This run uses the IHP SG13G2 PDK with a modified .lib file. The gates' delay, capacitance and power values were changed, so the results differ from those of the original IHP SG13G2. The other PDK files (.lef, .gds, wire RC) are unchanged.

### src/rtl/palindrome_stats_if.sv
// Result handshake between palindrome_stats and its consumer.
// The statistics block is the master and the consumer is the slave.
interface palindrome_stats_if #(
  parameter int unsigned CNT_W = 5
);
  logic [CNT_W-1:0] cnt_o;
  logic [CNT_W-1:0] run_o;
  logic             valid_o;
  logic             ready_i;
  logic             drop_o;
  logic [7:0]       drop_cnt_o;

  modport master (
    output cnt_o, run_o, valid_o, drop_o, drop_cnt_o,
    input  ready_i
  );

  modport slave (
    input  cnt_o, run_o, valid_o, drop_o, drop_cnt_o,
    output ready_i
  );
endinterface

### src/rtl/palindrome_stats.sv
// Per-window hit count and longest hit run of the palindrome flag.
// Each result is offered on a valid/ready slot; results that arrive while the slot is still occupied are dropped.
module palindrome_stats #(
  parameter int unsigned WINDOW = 16,
  parameter int unsigned CNT_W  = 5
) (
  input  logic                  clk,
  input  logic                  reset,
  input  logic                  palindrome_i,
  palindrome_stats_if.master    res
);

  localparam logic [CNT_W-1:0] LAST_IDX = CNT_W'(WINDOW - 1);
  localparam logic [7:0]       DROP_MAX = 8'hFF;

  logic [CNT_W-1:0] win_q;
  logic [CNT_W-1:0] hit_q;
  logic [CNT_W-1:0] cur_run_q;
  logic [CNT_W-1:0] max_run_q;

  logic [CNT_W-1:0] hit_nxt_c;
  logic [CNT_W-1:0] cur_nxt_c;
  logic [CNT_W-1:0] max_nxt_c;
  logic             eow_c;
  logic             slot_free_c;

  // Statistics including the sample taken on the current edge
  always_comb begin
    hit_nxt_c   = hit_q + CNT_W'(palindrome_i);
    cur_nxt_c   = palindrome_i ? (cur_run_q + CNT_W'(1)) : '0;
    max_nxt_c   = (cur_nxt_c > max_run_q) ? cur_nxt_c : max_run_q;
    eow_c       = (win_q == LAST_IDX);
    slot_free_c = !res.valid_o || res.ready_i;
  end

  // Window accumulation; the window counter never waits for the consumer
  always_ff @(posedge clk or posedge reset) begin
    if (reset) begin
      win_q     <= '0;
      hit_q     <= '0;
      cur_run_q <= '0;
      max_run_q <= '0;
    end else if (eow_c) begin
      win_q     <= '0;
      hit_q     <= '0;
      cur_run_q <= '0;
      max_run_q <= '0;
    end else begin
      win_q     <= win_q + CNT_W'(1);
      hit_q     <= hit_nxt_c;
      cur_run_q <= cur_nxt_c;
      max_run_q <= max_nxt_c;
    end
  end

  // Result slot: load when free, otherwise discard the new result and count it
  always_ff @(posedge clk or posedge reset) begin
    if (reset) begin
      res.cnt_o      <= '0;
      res.run_o      <= '0;
      res.valid_o    <= 1'b0;
      res.drop_o     <= 1'b0;
      res.drop_cnt_o <= '0;
    end else begin
      res.drop_o <= 1'b0;
      if (eow_c && slot_free_c) begin
        res.cnt_o   <= hit_nxt_c;
        res.run_o   <= max_nxt_c;
        res.valid_o <= 1'b1;
      end else if (eow_c) begin
        res.drop_o <= 1'b1;
        if (res.drop_cnt_o != DROP_MAX) begin
          res.drop_cnt_o <= res.drop_cnt_o + 8'd1;
        end
      end else if (res.valid_o && res.ready_i) begin
        res.valid_o <= 1'b0;
      end
    end
  end

endmodule
### src/flat_wrapper.sv
// flat-port wrapper written by rule: the top's interface ports become plain ports
module palindrome_stats_flat 
#(
  parameter int unsigned WINDOW = 16,
  parameter int unsigned CNT_W  = 5
)
  (clk, reset, palindrome_i, res_cnt_o, res_run_o, res_valid_o, res_drop_o, res_drop_cnt_o, res_ready_i);
  palindrome_stats_if #(.CNT_W(CNT_W)) res_i ();
  input  logic clk;
  input  logic reset;
  input  logic palindrome_i;
  output wire logic [$bits(res_i.cnt_o)-1:0] res_cnt_o;
  output wire logic [$bits(res_i.run_o)-1:0] res_run_o;
  output wire logic [$bits(res_i.valid_o)-1:0] res_valid_o;
  output wire logic [$bits(res_i.drop_o)-1:0] res_drop_o;
  output wire logic [$bits(res_i.drop_cnt_o)-1:0] res_drop_cnt_o;
  input wire logic [$bits(res_i.ready_i)-1:0] res_ready_i;
  assign res_cnt_o = res_i.cnt_o;
  assign res_run_o = res_i.run_o;
  assign res_valid_o = res_i.valid_o;
  assign res_drop_o = res_i.drop_o;
  assign res_drop_cnt_o = res_i.drop_cnt_o;
  assign res_i.ready_i = res_ready_i;
  palindrome_stats #(.WINDOW(WINDOW), .CNT_W(CNT_W)) u_core (.clk(clk), .reset(reset), .palindrome_i(palindrome_i), .res(res_i));
endmodule
### config.mk
export PLATFORM = ihp-sg13g2
export DESIGN_NAME = palindrome_stats_flat
export DESIGN_NICKNAME = d
export VERILOG_FILES = /design/src/rtl/palindrome_stats_if.sv /design/src/rtl/palindrome_stats.sv /design/src/flat_wrapper.sv
export SDC_FILE = /design/constraint.sdc
export NUM_CORES = 1
export LEC_CHECK = 0
export BUFFER_PORTS_ARGS = -buffer_cell sg13g2_buf_2
export CORE_MARGIN = 24
export CORE_UTILIZATION = 55
export CTS_BUF_LIST = sg13g2_buf_4 sg13g2_buf_8 sg13g2_buf_16
export DETAILED_ROUTE_END_ITERATION = 8
export HOLD_SLACK_MARGIN = 0.03
export LIB_FILES = /design/modified/sg13g2_stdcell_typ_1p20V_25C.lib
export PLACE_DENSITY = 0.79
export SLEW_MARGIN = 5
export SYNTH_ARGS = -nofsm -noshare
export SYNTH_HDL_FRONTEND = slang
export SYNTH_SLANG_ARGS = --single-unit
### constraint.sdc
create_clock -name clk -period 1.5 [get_ports clk]
set_input_delay 0.15 -clock clk [delete_from_list [all_inputs] [get_ports clk]]
set_output_delay 0.15 -clock clk [all_outputs]
set_load 0.01 [all_outputs]
### ihp-sg13g2_excerpts/config.mk
# Excerpt of ihp-sg13g2/config.mk
# A value set with ?= is a default, which the design's own settings replace.
export DONT_USE_CELLS += \
sg13g2_lgcp_1 \
sg13g2_sighold \
sg13g2_slgcp_1 \
sg13g2_dfrbp_2
export MIN_ROUTING_LAYER    ?= Metal2
export MAX_ROUTING_LAYER    ?= Metal5
### ihp-sg13g2_excerpts/tech.lef
# Excerpt of ihp-sg13g2/lef/sg13g2_tech.lef
LAYER Metal2
  TYPE ROUTING ;
  DIRECTION VERTICAL ;
  PITCH 0.48 ;
  WIDTH 0.20 ;
END Metal2
LAYER Metal3
  TYPE ROUTING ;
  DIRECTION HORIZONTAL ;
  PITCH 0.42 ;
  WIDTH 0.20 ;
END Metal3
LAYER Metal4
  TYPE ROUTING ;
  DIRECTION VERTICAL ;
  PITCH 0.48 ;
  WIDTH 0.20 ;
END Metal4
LAYER Metal5
  TYPE ROUTING ;
  DIRECTION HORIZONTAL ;
  PITCH 0.42 ;
  WIDTH 0.20 ;
END Metal5
# Excerpt of ihp-sg13g2/lef/sg13g2_stdcell.lef
SITE CoreSite
  CLASS CORE ;
  SIZE 0.48 BY 3.78 ;
END CoreSite
### ihp-sg13g2_excerpts/setRC.tcl
# Excerpt of ihp-sg13g2/setRC.tcl
# kohm/um and pF/um, for estimates until the routed wires are extracted.
set_layer_rc -layer Metal2 -resistance 2.53519E-03 -capacitance 1.69121E-04
set_layer_rc -layer Metal3 -resistance 1.54329E-03 -capacitance 1.82832E-04
set_layer_rc -layer Metal4 -resistance 6.31424E-04 -capacitance 1.66454E-04
set_layer_rc -layer Metal5 -resistance 6.84051E-04 -capacitance 8.57431E-05
set_wire_rc -signal -resistance 2.07259E-03 -capacitance 1.73072E-04
set_wire_rc -clock -resistance 2.48603E-03 -capacitance 1.44812E-04
### ihp-sg13g2_excerpts/modified/cells.lib
/* modified .lib (not the original values) */
/* Excerpt of the modified library that the flow read. Cells: for some kinds of gate, the type with
   the most total area after synthesis of run 1. It also covers part of the worst setup path after
   synthesis of run 1. Delay tables are given for some arcs of that path, cut to the rows and
   columns near its slews and loads. Of an arc's conditions, only those that set its delay on the
   path are kept. The other tables are samples, cut to their first index points. Other cells,
   attributes and tables are omitted. */
/* /design/modified/sg13g2_stdcell_typ_1p20V_25C.lib (modified) */
library (sg13g2_stdcell_typ_1p20V_25C) {
  delay_model : table_lookup;
  capacitive_load_unit (1,pf);
  leakage_power_unit : "1pW";
  time_unit : "1ns";
  voltage_unit : "1V";
  input_threshold_pct_fall : 50;
  input_threshold_pct_rise : 50;
  nom_voltage : 1.2;
  output_threshold_pct_fall : 50;
  output_threshold_pct_rise : 50;
  slew_lower_threshold_pct_fall : 20;
  slew_lower_threshold_pct_rise : 20;
  slew_upper_threshold_pct_fall : 80;
  slew_upper_threshold_pct_rise : 80;
  power_lut_template (POWER_7x7ds1) {
    variable_1 : input_transition_time;
    variable_2 : total_output_net_capacitance;
  }
  lu_table_template (TIMING_DELAY_7x7ds1) {
    variable_1 : input_net_transition;
    variable_2 : total_output_net_capacitance;
  }
  power_lut_template (passive_POWER_7x1ds1) {
    variable_1 : input_transition_time;
  }
  cell (sg13g2_a21oi_1) {
    area : 9.072;
    cell_leakage_power : 121.346;
    pin (Y) {
      direction : "output";
      function : "!((A1*A2)+B1)";
      timing () {
        related_pin : "A2";
        timing_sense : negative_unate;
        timing_type : combinational;
        cell_rise (TIMING_DELAY_7x7ds1) {
          index_1 ("0.0186, 0.0966");
          index_2 ("0.001, 0.0234");
          values ( \
            "0.0450553, 0.15289", \
            "0.0681621, 0.180102" \
          );
        }
      }
    }
    pin (A1) {
      direction : "input";
      capacitance : 0.0039181;
    }
    pin (A2) {
      direction : "input";
      capacitance : 0.00396434;
    }
    pin (B1) {
      direction : "input";
      capacitance : 0.00374178;
    }
  }
  cell (sg13g2_and2_1) {
    area : 9.072;
    cell_leakage_power : 224.304;
    pin (X) {
      direction : "output";
      function : "(A*B)";
      timing () {
        related_pin : "A";
        timing_sense : positive_unate;
        timing_type : combinational;
        cell_rise (TIMING_DELAY_7x7ds1) {
          index_1 ("0.0186, 0.0966");
          index_2 ("0.001, 0.0234, 0.039");
          values ( \
            "0.0411044, 0.0837508, 0.110847", \
            "0.0610621, 0.104312, 0.131361" \
          );
        }
      }
    }
    pin (A) {
      direction : "input";
      capacitance : 0.00292394;
    }
    pin (B) {
      direction : "input";
      capacitance : 0.00291654;
    }
  }
  cell (sg13g2_buf_2) {
    area : 9.072;
    cell_leakage_power : 152.498;
    pin (X) {
      direction : "output";
      function : "A";
      timing () {
        related_pin : "A";
        timing_sense : positive_unate;
        timing_type : combinational;
        cell_rise (TIMING_DELAY_7x7ds1) {
          index_1 ("0.0186, 0.0966, 0.174");
          index_2 ("0.001, 0.0468");
          values ( \
            "0.0414905, 0.0933895", \
            "0.0691962, 0.121895", \
            "0.0871224, 0.140917" \
          );
        }
      }
    }
    pin (A) {
      direction : "input";
      capacitance : 0.00332646;
    }
  }
  cell (sg13g2_dfrbpq_1) {
    area : 48.9888;
    cell_leakage_power : 842.351;
    pin (Q) {
      direction : "output";
      function : "IQ";
      timing () {
        related_pin : "CLK";
        timing_sense : non_unate;
        timing_type : rising_edge;
        cell_rise (TIMING_DELAY_7x7ds1) {
          index_1 ("0.0186, 0.0966");
          index_2 ("0.001, 0.0234, 0.039");
          values ( \
            "0.157875, 0.223772, 0.267521", \
            "0.195822, 0.262299, 0.306165" \
          );
        }
      }
    }
    pin (CLK) {
      direction : "input";
      capacitance : 0.00321283;
      internal_power () {
        rise_power (passive_POWER_7x1ds1) {
          index_1 ("0.0186, 0.0966");
          values ( \
            "0.00894791, 0.00863501" \
          );
        }
      }
    }
    pin (D) {
      direction : "input";
      capacitance : 0.00164676;
    }
    pin (RESET_B) {
      direction : "input";
      capacitance : 0.00590053;
    }
    ff (IQ,IQN) {
      clear : "RESET_B'";
      clocked_on : "CLK";
      next_state : "D";
    }
  }
  cell (sg13g2_inv_1) {
    area : 5.4432;
    cell_leakage_power : 92.6147;
    pin (Y) {
      direction : "output";
      function : "!(A)";
      timing () {
        related_pin : "A";
        timing_sense : negative_unate;
        timing_type : combinational;
        cell_rise (TIMING_DELAY_7x7ds1) {
          index_1 ("0.0186, 0.0966, 0.174");
          index_2 ("0.001, 0.0234, 0.039");
          values ( \
            "0.0222099, 0.0916887, 0.138388", \
            "0.0430201, 0.137569, 0.186129", \
            "0.053416, 0.173912, 0.228136" \
          );
        }
      }
    }
    pin (A) {
      direction : "input";
      capacitance : 0.00361299;
    }
  }
  cell (sg13g2_mux2_1) {
    area : 18.144;
    cell_leakage_power : 184.754;
    pin (X) {
      direction : "output";
      function : "(!S*A0)+(S*A1)";
      timing () {
        related_pin : "S";
        timing_sense : negative_unate;
        timing_type : combinational;
        when : "(A0 * !A1)";
        cell_fall (TIMING_DELAY_7x7ds1) {
          index_1 ("0.0966, 0.174, 0.3294");
          index_2 ("0.001, 0.0234, 0.039");
          values ( \
            "0.116955, 0.161838, 0.186487", \
            "0.131421, 0.176224, 0.200975", \
            "0.152172, 0.197039, 0.221721" \
          );
        }
      }
    }
    pin (A0) {
      direction : "input";
      capacitance : 0.00325324;
    }
    pin (A1) {
      direction : "input";
      capacitance : 0.00337499;
    }
    pin (S) {
      direction : "input";
      capacitance : 0.00590886;
    }
  }
  cell (sg13g2_nand3_1) {
    area : 9.072;
    cell_leakage_power : 66.2604;
    pin (Y) {
      direction : "output";
      function : "!(A*B*C)";
      timing () {
        related_pin : "A";
        timing_sense : negative_unate;
        timing_type : combinational;
        cell_rise (TIMING_DELAY_7x7ds1) {
          index_1 ("0.0186, 0.0966");
          index_2 ("0.001, 0.0234, 0.039");
          values ( \
            "0.0146026, 0.0509507, 0.0755968", \
            "0.0280977, 0.0754498, 0.100888" \
          );
        }
      }
    }
    pin (A) {
      direction : "input";
      capacitance : 0.00311015;
    }
    pin (B) {
      direction : "input";
      capacitance : 0.00325025;
    }
    pin (C) {
      direction : "input";
      capacitance : 0.0032175;
    }
  }
  cell (sg13g2_nor2_1) {
    area : 7.2576;
    cell_leakage_power : 83.7527;
    pin (Y) {
      direction : "output";
      function : "!(A+B)";
      timing () {
        related_pin : "A";
        timing_sense : negative_unate;
        timing_type : combinational;
        cell_rise (TIMING_DELAY_7x7ds1) {
          index_1 ("0.0186, 0.0966, 0.174");
          index_2 ("0.001, 0.0234");
          values ( \
            "0.0239103, 0.0985627", \
            "0.037398, 0.116303", \
            "0.0447268, 0.131782" \
          );
        }
      }
      internal_power () {
        related_pin : "B";
        rise_power (POWER_7x7ds1) {
          index_1 ("0.0186, 0.0966, 0.174");
          index_2 ("0.001, 0.0234");
          values ( \
            "0.00294143, 0.0034916", \
            "0.00283158, 0.00315806", \
            "0.0030345, 0.00312893" \
          );
        }
      }
    }
    pin (A) {
      direction : "input";
      capacitance : 0.00337515;
    }
    pin (B) {
      direction : "input";
      capacitance : 0.00324016;
    }
  }
  cell (sg13g2_o21ai_1) {
    area : 9.072;
    cell_leakage_power : 127.906;
    pin (Y) {
      direction : "output";
      function : "!((A1+A2)*B1)";
      timing () {
        related_pin : "A1";
        timing_sense : negative_unate;
        timing_type : combinational;
        cell_fall (TIMING_DELAY_7x7ds1) {
          index_1 ("0.0186, 0.0966");
          index_2 ("0.001, 0.0234, 0.039");
          values ( \
            "0.0398547, 0.12159, 0.177243", \
            "0.0629625, 0.151837, 0.207892" \
          );
        }
      }
    }
    pin (A1) {
      direction : "input";
      capacitance : 0.00354013;
    }
    pin (A2) {
      direction : "input";
      capacitance : 0.00350763;
    }
    pin (B1) {
      direction : "input";
      capacitance : 0.00337011;
    }
  }
  cell (sg13g2_or2_1) {
    area : 9.072;
    cell_leakage_power : 97.6607;
    pin (X) {
      direction : "output";
      function : "(A+B)";
      timing () {
        related_pin : "A";
        timing_sense : positive_unate;
        timing_type : combinational;
        cell_rise (TIMING_DELAY_7x7ds1) {
          index_1 ("0.0966, 0.174, 0.3294");
          index_2 ("0.001, 0.0234, 0.039");
          values ( \
            "0.0757596, 0.129623, 0.164846", \
            "0.0951726, 0.14974, 0.18493", \
            "0.123272, 0.179375, 0.214482" \
          );
        }
      }
    }
    pin (A) {
      direction : "input";
      capacitance : 0.00239469;
    }
    pin (B) {
      direction : "input";
      capacitance : 0.00222821;
    }
  }
  cell (sg13g2_xnor2_1) {
    area : 14.5152;
    cell_leakage_power : 185.029;
    pin (Y) {
      direction : "output";
      function : "!(A^B)";
      timing () {
        related_pin : "A";
        timing_sense : non_unate;
        timing_type : combinational;
        cell_rise (TIMING_DELAY_7x7ds1) {
          index_1 ("0.0186, 0.0966, 0.174");
          index_2 ("0.001, 0.0234, 0.039");
          values ( \
            "0.0337256, 0.115577, 0.171335", \
            "0.0508014, 0.135521, 0.191505", \
            "0.0614093, 0.152748, 0.209215" \
          );
        }
      }
      internal_power () {
        related_pin : "B";
        rise_power (POWER_7x7ds1) {
          index_1 ("0.0186, 0.0966, 0.174");
          index_2 ("0.001, 0.0234");
          values ( \
            "0.00978423, 0.00974357", \
            "0.00936949, 0.0095634", \
            "0.00937635, 0.00958054" \
          );
        }
      }
    }
    pin (A) {
      direction : "input";
      capacitance : 0.00545314;
    }
    pin (B) {
      direction : "input";
      capacitance : 0.00493566;
    }
  }
}
# results with the modified .lib
### The excerpt's cells in the synthesized netlist of run 1

Cells by type:

| cell | count | area (um2) |
|---|---|---|
| dfrbpq_1 | 40 | 1,959.6 |
| nor2_1 | 31 | 225.0 |
| xnor2_1 | 11 | 159.7 |
| a21oi_1 | 15 | 136.1 |
| nand3_1 | 12 | 108.9 |
| o21ai_1 | 12 | 108.9 |
| and2_1 | 7 | 63.5 |
| inv_1 | 7 | 38.1 |
| mux2_1 | 2 | 36.3 |
| buf_2 | 2 | 18.1 |
| or2_1 | 2 | 18.1 |
| types not in the excerpt (13) | 47 | 484.4 |
| all cells | 188 | 3,356.6 |

### Worst setup path after synthesis of run 1, arc by arc

Ideal clock, no wire load.

| launch | value |
|---|---|
| path type | flip-flop to flip-flop |
| clock arrival at the launching flip-flop | 0.0000 ns |

Arcs:

| cell | arc | edge in and out | input transition (ns) | fanout | load (pF) | arc delay (ns) | output arrival (ns) |
|---|---|---|---|---|---|---|---|
| dfrbpq_1 | CLK->Q | rise->rise | 0.0000 | 10 | 0.0369 | 0.2524 | 0.2524 |
| or2_1 | A->X | rise->rise | 0.1588 | 1 | 0.0040 | 0.0987 | 0.3511 |
| a21oi_1 | A2->Y | rise->fall | 0.0260 | 1 | 0.0033 | 0.0460 | 0.3972 |
| o21ai_1 | B1->Y | fall->rise | 0.0355 | 2 | 0.0070 | 0.0458 | 0.4430 |
| o21ai_1 | A1->Y | rise->fall | 0.0934 | 1 | 0.0037 | 0.0728 | 0.5157 |
| a21o_2 | A2->X | fall->fall | 0.0425 | 4 | 0.0140 | 0.1292 | 0.6449 |
| a21oi_1 | A2->Y | fall->rise | 0.0386 | 2 | 0.0119 | 0.1041 | 0.7490 |
| mux2_1 | S->X | rise->fall | 0.1043 | 1 | 0.0017 | 0.1197 | 0.8687 |

| at the end point | value |
|---|---|
| arrival time | 0.8687 ns |
| data required time | 1.3806 ns |
| path slack | 0.5119 ns |

# results with the modified .lib
==> results.py, run 1 <==
metrics = {
    "worst_setup_path": {
        "cp-end-kind": "register",
        "cp.required_ns": 1.55,
        "arrival_ns": 1.16,
        "critPathMaxFanout": 7,
        "start_kind": "register",
        "setup.worst_path.class": "reg2reg",
        "r2r_cells": 8,
    },
    "placed_design": {
        "numPlacedInstances": 219,
        "gp_congestion": 0.493,
        "pre_cts_ws_ns": 0.411,
        "port_buffers": 23,
        "dp_hpwl_um": 4400,
    },
    "clock_network": {
        "postCtsResizedCells": 0,
        "postCtsSetupBuffers": 0,
        "cts_buffers": 9,
        "clockBufferDepth": 2,
        "cts_tree": "done",
        "clk_latency_ns": 0.17,
        "clk_pin_slew_ns": 0.03,
        "cts_hold_buf": 0,
        "clock_sinks": 40,
        "clock-root-buffer": "buf_4",
        "htree_levels": 3,
    },
    "finish": {
        "multiInputGateArea_um2": 1320,
        "antennaDiodeCount": 0,
        "area_delta_synth_final_pct": 11.6,
        "final_common_cell": "dfrbpq_1",
        "fillers": 316,
        "final_cell_mix": "dfrbpq_1 (40), nor2_1 (31), buf_2 (24), a21oi_1 (15), nand2_1 (13)",
        "post-route-util": 0.637,
        "fin_nets": 234,
        "fin_cells": 228,
        "register_area_um2": 1960,
        "drive_above_1_share": 0.154,
    },
    "die": {
        "start_util": 0.571,
        "dieArea_um2": 15900,
        "die_y_um": 126,
        "std_cell_rows": 20,
        "coreArea_um2": 5880,
        "tapCellCount": 0,
        "io_pins": 24,
        "die_w_um": 126,
    },
    "timing": {
        "fmax_mhz": 900,
        "tns_ns": 0,
        "fin_ws_ns": 0.388,
        "rsz0062_at_grt": "false",
        "period_minus_slack_ns": 1.11,
        "fin_skew_ns": 0.00311,
        "setup_violations": 0,
        "slew_headroom": 0.923,
        "drv_fanout": 0,
        "hold_viol_final": 0,
        "fin_hold_ws_ns": 0.152,
        "slew_viol_final": 0,
        "max_slew.worst_pin.slew_ns": 0.193,
        "period_share": 0.741,
    },
    "detailed_routing": {
        "drc": 0,
        "wl_metal2_um": 3020,
        "wl_um": 5490,
        "metal4_wirelength_um": 200,
        "postRouteAntennaNets": 0,
        "avgRoutedWirePerCell_um": 24.1,
        "vias": 1452,
        "dr_wl_metal3_um": 2280,
        "first_pass_iters": 4,
        "viasPerCell": 6.37,
        "drt_iter0_drc": 78,
    },
    "global_routing": {
        "grt_pass1_wl_um": 9040,
        "grt_pass1_vias": 1488,
        "antenna_found_initial": 0,
        "grt_usage": 0.0514,
        "grt_max_degree": 9,
        "grt_overflow": 0,
    },
    "yosys": {
        "ys_ff_latch": 40,
        "ys_types": 24,
        "synth_seq_area_share": 0.584,
        "syn_avg_cell_area_um2": 17.9,
        "ys_warn_count": 1,
        "netlist_instances": 188,
        "syn_area_um2": 3360,
        "syn_nets": 192,
    },
    "power_and_ir_drop": {
        "p_comb_frac": 0.107,
        "pwr_density_cell_nw_per_um2": 554,
        "p_clk_frac": 0.259,
        "p_leak_nw": 162,
        "netSwitchingFraction": 0.191,
        "p_switching_mw": 0.396,
        "ir_drop_uv": 5160,
        "internal_power_mw": 1.68,
        "power_frac_seq": 0.634,
    },
    "job": {
        "drv_cap": 0,
    },
    "outcome": {
        "outcome": "finished clean",
    },
    "worst_hold_path": {
        "holdPathStages": 3,
        "min_path_type": "in2reg",
    },
}
layer usage:
| layer | share of wire | vias to the layer above | global-route usage |
|---|---|---|---|
| Metal5 | 0 | - | 0 |
| Metal4 | 0.036 | 0 | 0 |
| Metal3 | 0.41 | 43 | 0.0737 |
| Metal2 | 0.55 | 664 | 0.140 |
| Metal1 | - | 745 | - |
synth_stat cells:
cell	number	area, um2
o21ai_1	12	109
dfrbpq_1	40	1960
nor3_1	3	27.2
buf_4	1	14.5
and2_1	7	63.5
mux2_1	2	36.3
inv_1	7	38.1
nand3_1	12	109
nor2_1	31	225
buf_2	2	18.1
a21o_2	1	14.5
nor2b_1	2	18.1
nand2_1	13	94.3
xor2_1	7	102
a21o_1	1	12.7
nand2b_1	9	81.6
or2_1	2	18.1
nand4_1	4	43.5
a221oi_1	3	43.5
xnor2_1	11	160
nor2b_2	1	12.7
a21oi_1	15	136
buf_1	1	7.26
and3_1	1	12.7
cell type report:
cell class / instances / area share
inverter: 7 / 0.0102
clock buffer: 9 / 0.0349
multi-input combinational: 137 / 0.352
sequential: 40 / 0.523
timing repair buffer: 35 / 0.0795
critical path, cell delays in order, from the launching register on:
cell and delay [ns]:
dfrbpq_1 0.22, buf_1 0.13, nand4_1 0.09, xnor2_1 0.06, nand2_1 0.09, nor2_1 0.12
nor2b_1 0.04, a221oi_1 0.17, a21oi_1 0.08
metrics by stage:
step	instance area (um2)	total power, mW
after global placement	3610	1.55
after global routing	3740	2.16
after CTS	3740	2.09
final	3740	2.08
after detailed placement	3610	1.56
after floorplan	3360	1.43
path summary, 6_finish.rpt:
kind	from	endpoint	slack [ns]
hold reg to reg	u_core.win_q[3]	u_core.win_q[3]	0.26
setup / recovery	u_core.cur_run_q[2]	u_core.res.run_o[0]	0.39
hold / removal	res_ready_i	u_core.res.valid_o	0.15
setup reg to reg	u_core.cur_run_q[2]	u_core.res.run_o[0]	0.39
min in group asynchronous	reset	u_core.res.run_o[1]	0.29
max in group asynchronous	reset	u_core.hit_q[0]	0.84
registers in the layout, indices dropped and copies added, names as in the netlist:
| signal | count |
|---|---|
| u_core.cur_run_q | 5 |
| u_core.max_run_q | 5 |
| u_core.res.valid_o | 1 |
| u_core.res.drop_o | 1 |
| u_core.win_q | 5 |
| u_core.res.drop_cnt_o | 8 |
| u_core.hit_q | 5 |
| u_core.res.cnt_o | 5 |
| u_core.res.run_o | 5 |
kinds of logic after synthesis:
group	share of synthesized area
and+or+nand+nor	0.210
DFF	0.584
AOI/OAI and AO/OA	0.0941
xor gates and xnor gates	0.0778
buffers and inverters	0.0232
muxes	0.0108
power groups by stage:
stage / combinational [mW] / clock [mW] / sequential (mW)
floorplan: 0.0893 / 0 / 1.34
global placement: 0.225 / 0 / 1.32
detailed placement: 0.230 / 0 / 1.33
CTS: 0.231 / 0.547 / 1.32
global route: 0.248 / 0.584 / 1.32
finish: 0.223 / 0.537 / 1.32
(Power assumes the default switching activity.)
==> inputs of run 2 (changes only) <==
--- a/config.mk
+++ b/config.mk
@@ -7,12 +7,12 @@
 export LEC_CHECK = 0
 export BUFFER_PORTS_ARGS = -buffer_cell sg13g2_buf_2
 export CORE_MARGIN = 24
-export CORE_UTILIZATION = 55
+export CORE_UTILIZATION = 51
 export CTS_BUF_LIST = sg13g2_buf_4 sg13g2_buf_8 sg13g2_buf_16
 export DETAILED_ROUTE_END_ITERATION = 8
 export HOLD_SLACK_MARGIN = 0.03
 export LIB_FILES = /design/modified/sg13g2_stdcell_typ_1p20V_25C.lib
-export PLACE_DENSITY = 0.79
+export PLACE_DENSITY = 0.77
 export SLEW_MARGIN = 5
 export SYNTH_ARGS = -nofsm -noshare
 export SYNTH_HDL_FRONTEND = slang
==> constraint.sdc (replaced) <==
create_clock -name clk -period 1 [get_ports clk]
set_input_delay 0.1 -clock clk [delete_from_list [all_inputs] [get_ports clk]]
set_output_delay 0.1 -clock clk [all_outputs]
set_load 0.01 [all_outputs]
# results with the modified .lib
==> results.py, run 2 (synthesis gave the netlist of run 1 again) <==
metrics = {
    "detailed_routing": {
        "avgRoutedWirePerCell_um": 21.7,
        "drt_iter0_drc": 72,
        "viasPerCell": 5.82,
        "vias": 1419,
        "drc": 0,
        "first_pass_iters": 4,
        "postRouteAntennaNets": 0,
        "wl_um": 5300,
    },
    "timing": {
        "fin_skew_ns": 0.00326,
        "rsz0062_at_grt": "true",
        "hold_viol_final": 0,
        "fin_ws_ns": -0.0100,
        "fmax_mhz": 990,
        "slew_headroom": 0.922,
        "slew_viol_final": 0,
        "max_slew.worst_pin.slew_ns": 0.196,
        "setup_violations": 3,
        "drv_fanout": 0,
        "period_minus_slack_ns": 1.01,
        "period_share": 1.01,
    },
    "die": {
        "die_y_um": 129,
        "start_util": 0.547,
        "die_w_um": 129,
        "dieArea_um2": 16700,
        "std_cell_rows": 20,
        "coreArea_um2": 6130,
        "io_pins": 24,
        "tapCellCount": 0,
    },
    "finish": {
        "fin_nets": 250,
        "final_area_um2": 3910,
        "largest_reg_flops": 8,
        "drive_above_1_share": 0.189,
        "final_common_cell": "dfrbpq_1",
        "top_register": "u_core.res.drop_cnt_o",
        "final_cell_mix": "dfrbpq_1 (37), nor2_1 (30), buf_2 (25), buf_1 (23), a21oi_1 (14)",
        "antennaDiodeCount": 0,
        "area_delta_synth_final_pct": 16.6,
    },
    "worst_setup_path": {
        "critPathMaxFanout": 4,
        "r2r-start": "u_core.max_run_q[1]",
        "r2r_cells": 8,
        "cp-end-kind": "register",
        "arrival_ns": 1.06,
        "setup.worst_path.class": "reg2reg",
        "start_kind": "register",
        "reg2reg_to": "u_core.max_run_q[0]",
        "cp.required_ns": 1.05,
        "rrSetupSlack_ns": -0.01,
    },
    "clock_network": {
        "clk_pin_slew_ns": 0.03,
        "cts_hold_buf": 0,
        "clock-root-buffer": "buf_4",
        "cts_buffers": 9,
        "cts_tree": "done",
        "htree_levels": 3,
        "clock_sinks": 40,
        "clockBufferDepth": 2,
        "clk_latency_ns": 0.17,
    },
    "outcome": {
        "violations": "negative setup slack",
        "outcome": "finished with violations",
    },
    "placed_design": {
        "placed_area_um2": 3720,
        "dp_hpwl_um": 4060,
        "pre_cts_ws_ns": -0.0440,
        "gp_congestion": 0.486,
        "port_buffers": 23,
    },
    "power_and_ir_drop": {
        "pwr_density_cell_nw_per_um2": 795,
        "p_leak_nw": 172,
        "ir_drop_uv": 8190,
    },
    "worst_hold_path": {
        "min_path_type": "in2reg",
        "holdPathStages": 3,
        "hp-start": "palindrome_i",
        "holdPathEnd": "u_core.hit_q[0]",
    },
    "global_routing": {
        "grt_overflow": 0,
        "grt_pass1_wl_um": 8580,
        "grt_max_degree": 9,
        "grt_pass1_vias": 1476,
        "antenna_found_initial": 0,
        "grt_usage": 0.0473,
    },
    "job": {
        "drv_cap": 0,
    },
}
-- run 2: how the worst max path moves through the flow --
stage                          endpoint                start  cells past startpoint
floorplan           u_core.max_run_q[1]  u_core.cur_run_q[2]                      7
global placement    u_core.res.run_o[0]  u_core.cur_run_q[2]                      7
detailed placement  u_core.res.run_o[0]  u_core.max_run_q[1]                      7
CTS                 u_core.res.run_o[0]  u_core.max_run_q[1]                      8
global route        u_core.res.run_o[0]  u_core.max_run_q[1]                      8
finish              u_core.max_run_q[0]  u_core.max_run_q[1]                      8
-- run 2: layer usage --
metal	up-vias	GRT usage	routed length, um
Metal1	777	-	-
Metal2	617	0.118	2970
Metal3	25	0.0761	2240
Metal4	0	0.000285	99
Metal5	-	0	0
-- run 2: worst max-delay path: stages, from the launching register on --
cell and delay (ns):
dfrbpq_2 0.20, nor2b_2 0.06, o21ai_1 0.06, o21ai_1 0.11
o21ai_1 0.07, a21o_2 0.14, a221oi_1 0.15, buf_1 0.08
nor2_1 0.02
-- run 2: per-stage QoR --
step | setup TNS (ns) | total power [mW] | cells | utilization | hold WS (ns)
2_1_floorplan | 0 | 2.14 | 188 | - | 0.218
3_3_place_gp | 0 | 2.33 | 230 | 0.607 | 0.250
3_5_place_dp | -0.190 | 2.33 | 230 | 0.607 | 0.250
4_1_cts | -0.00834 | 3.14 | 243 | 0.635 | 0.0993
5_1_grt | -0.422 | 3.24 | 244 | 0.638 | 0.102
6_report | -0.0145 | 3.11 | 244 | 0.638 | 0.106
-- run 2: layout make-up --
cell class,instances,area (um2)
Fill cell,314,2220
Timing Repair Buffer,51,446
Multi-Input combinational cell,137,1330
Clock buffer,9,131
Inverter,7,39.9
Sequential cell,40,1970
-- run 2: power by group --
group | internal (mW) | switching (mW) | total [mW]
Combinational | 0.176 | 0.162 | 0.338
Clock | 0.434 | 0.370 | 0.804
Sequential | 1.91 | 0.0538 | 1.97
-- run 2: repair_timing --
item | CTS | global route
setup buffers | 4 | 1
pin swaps | 5 | 1
setup endpoints to repair | 7 | 8
gates resized for setup | 4 | 4
cloned | 0 | 0
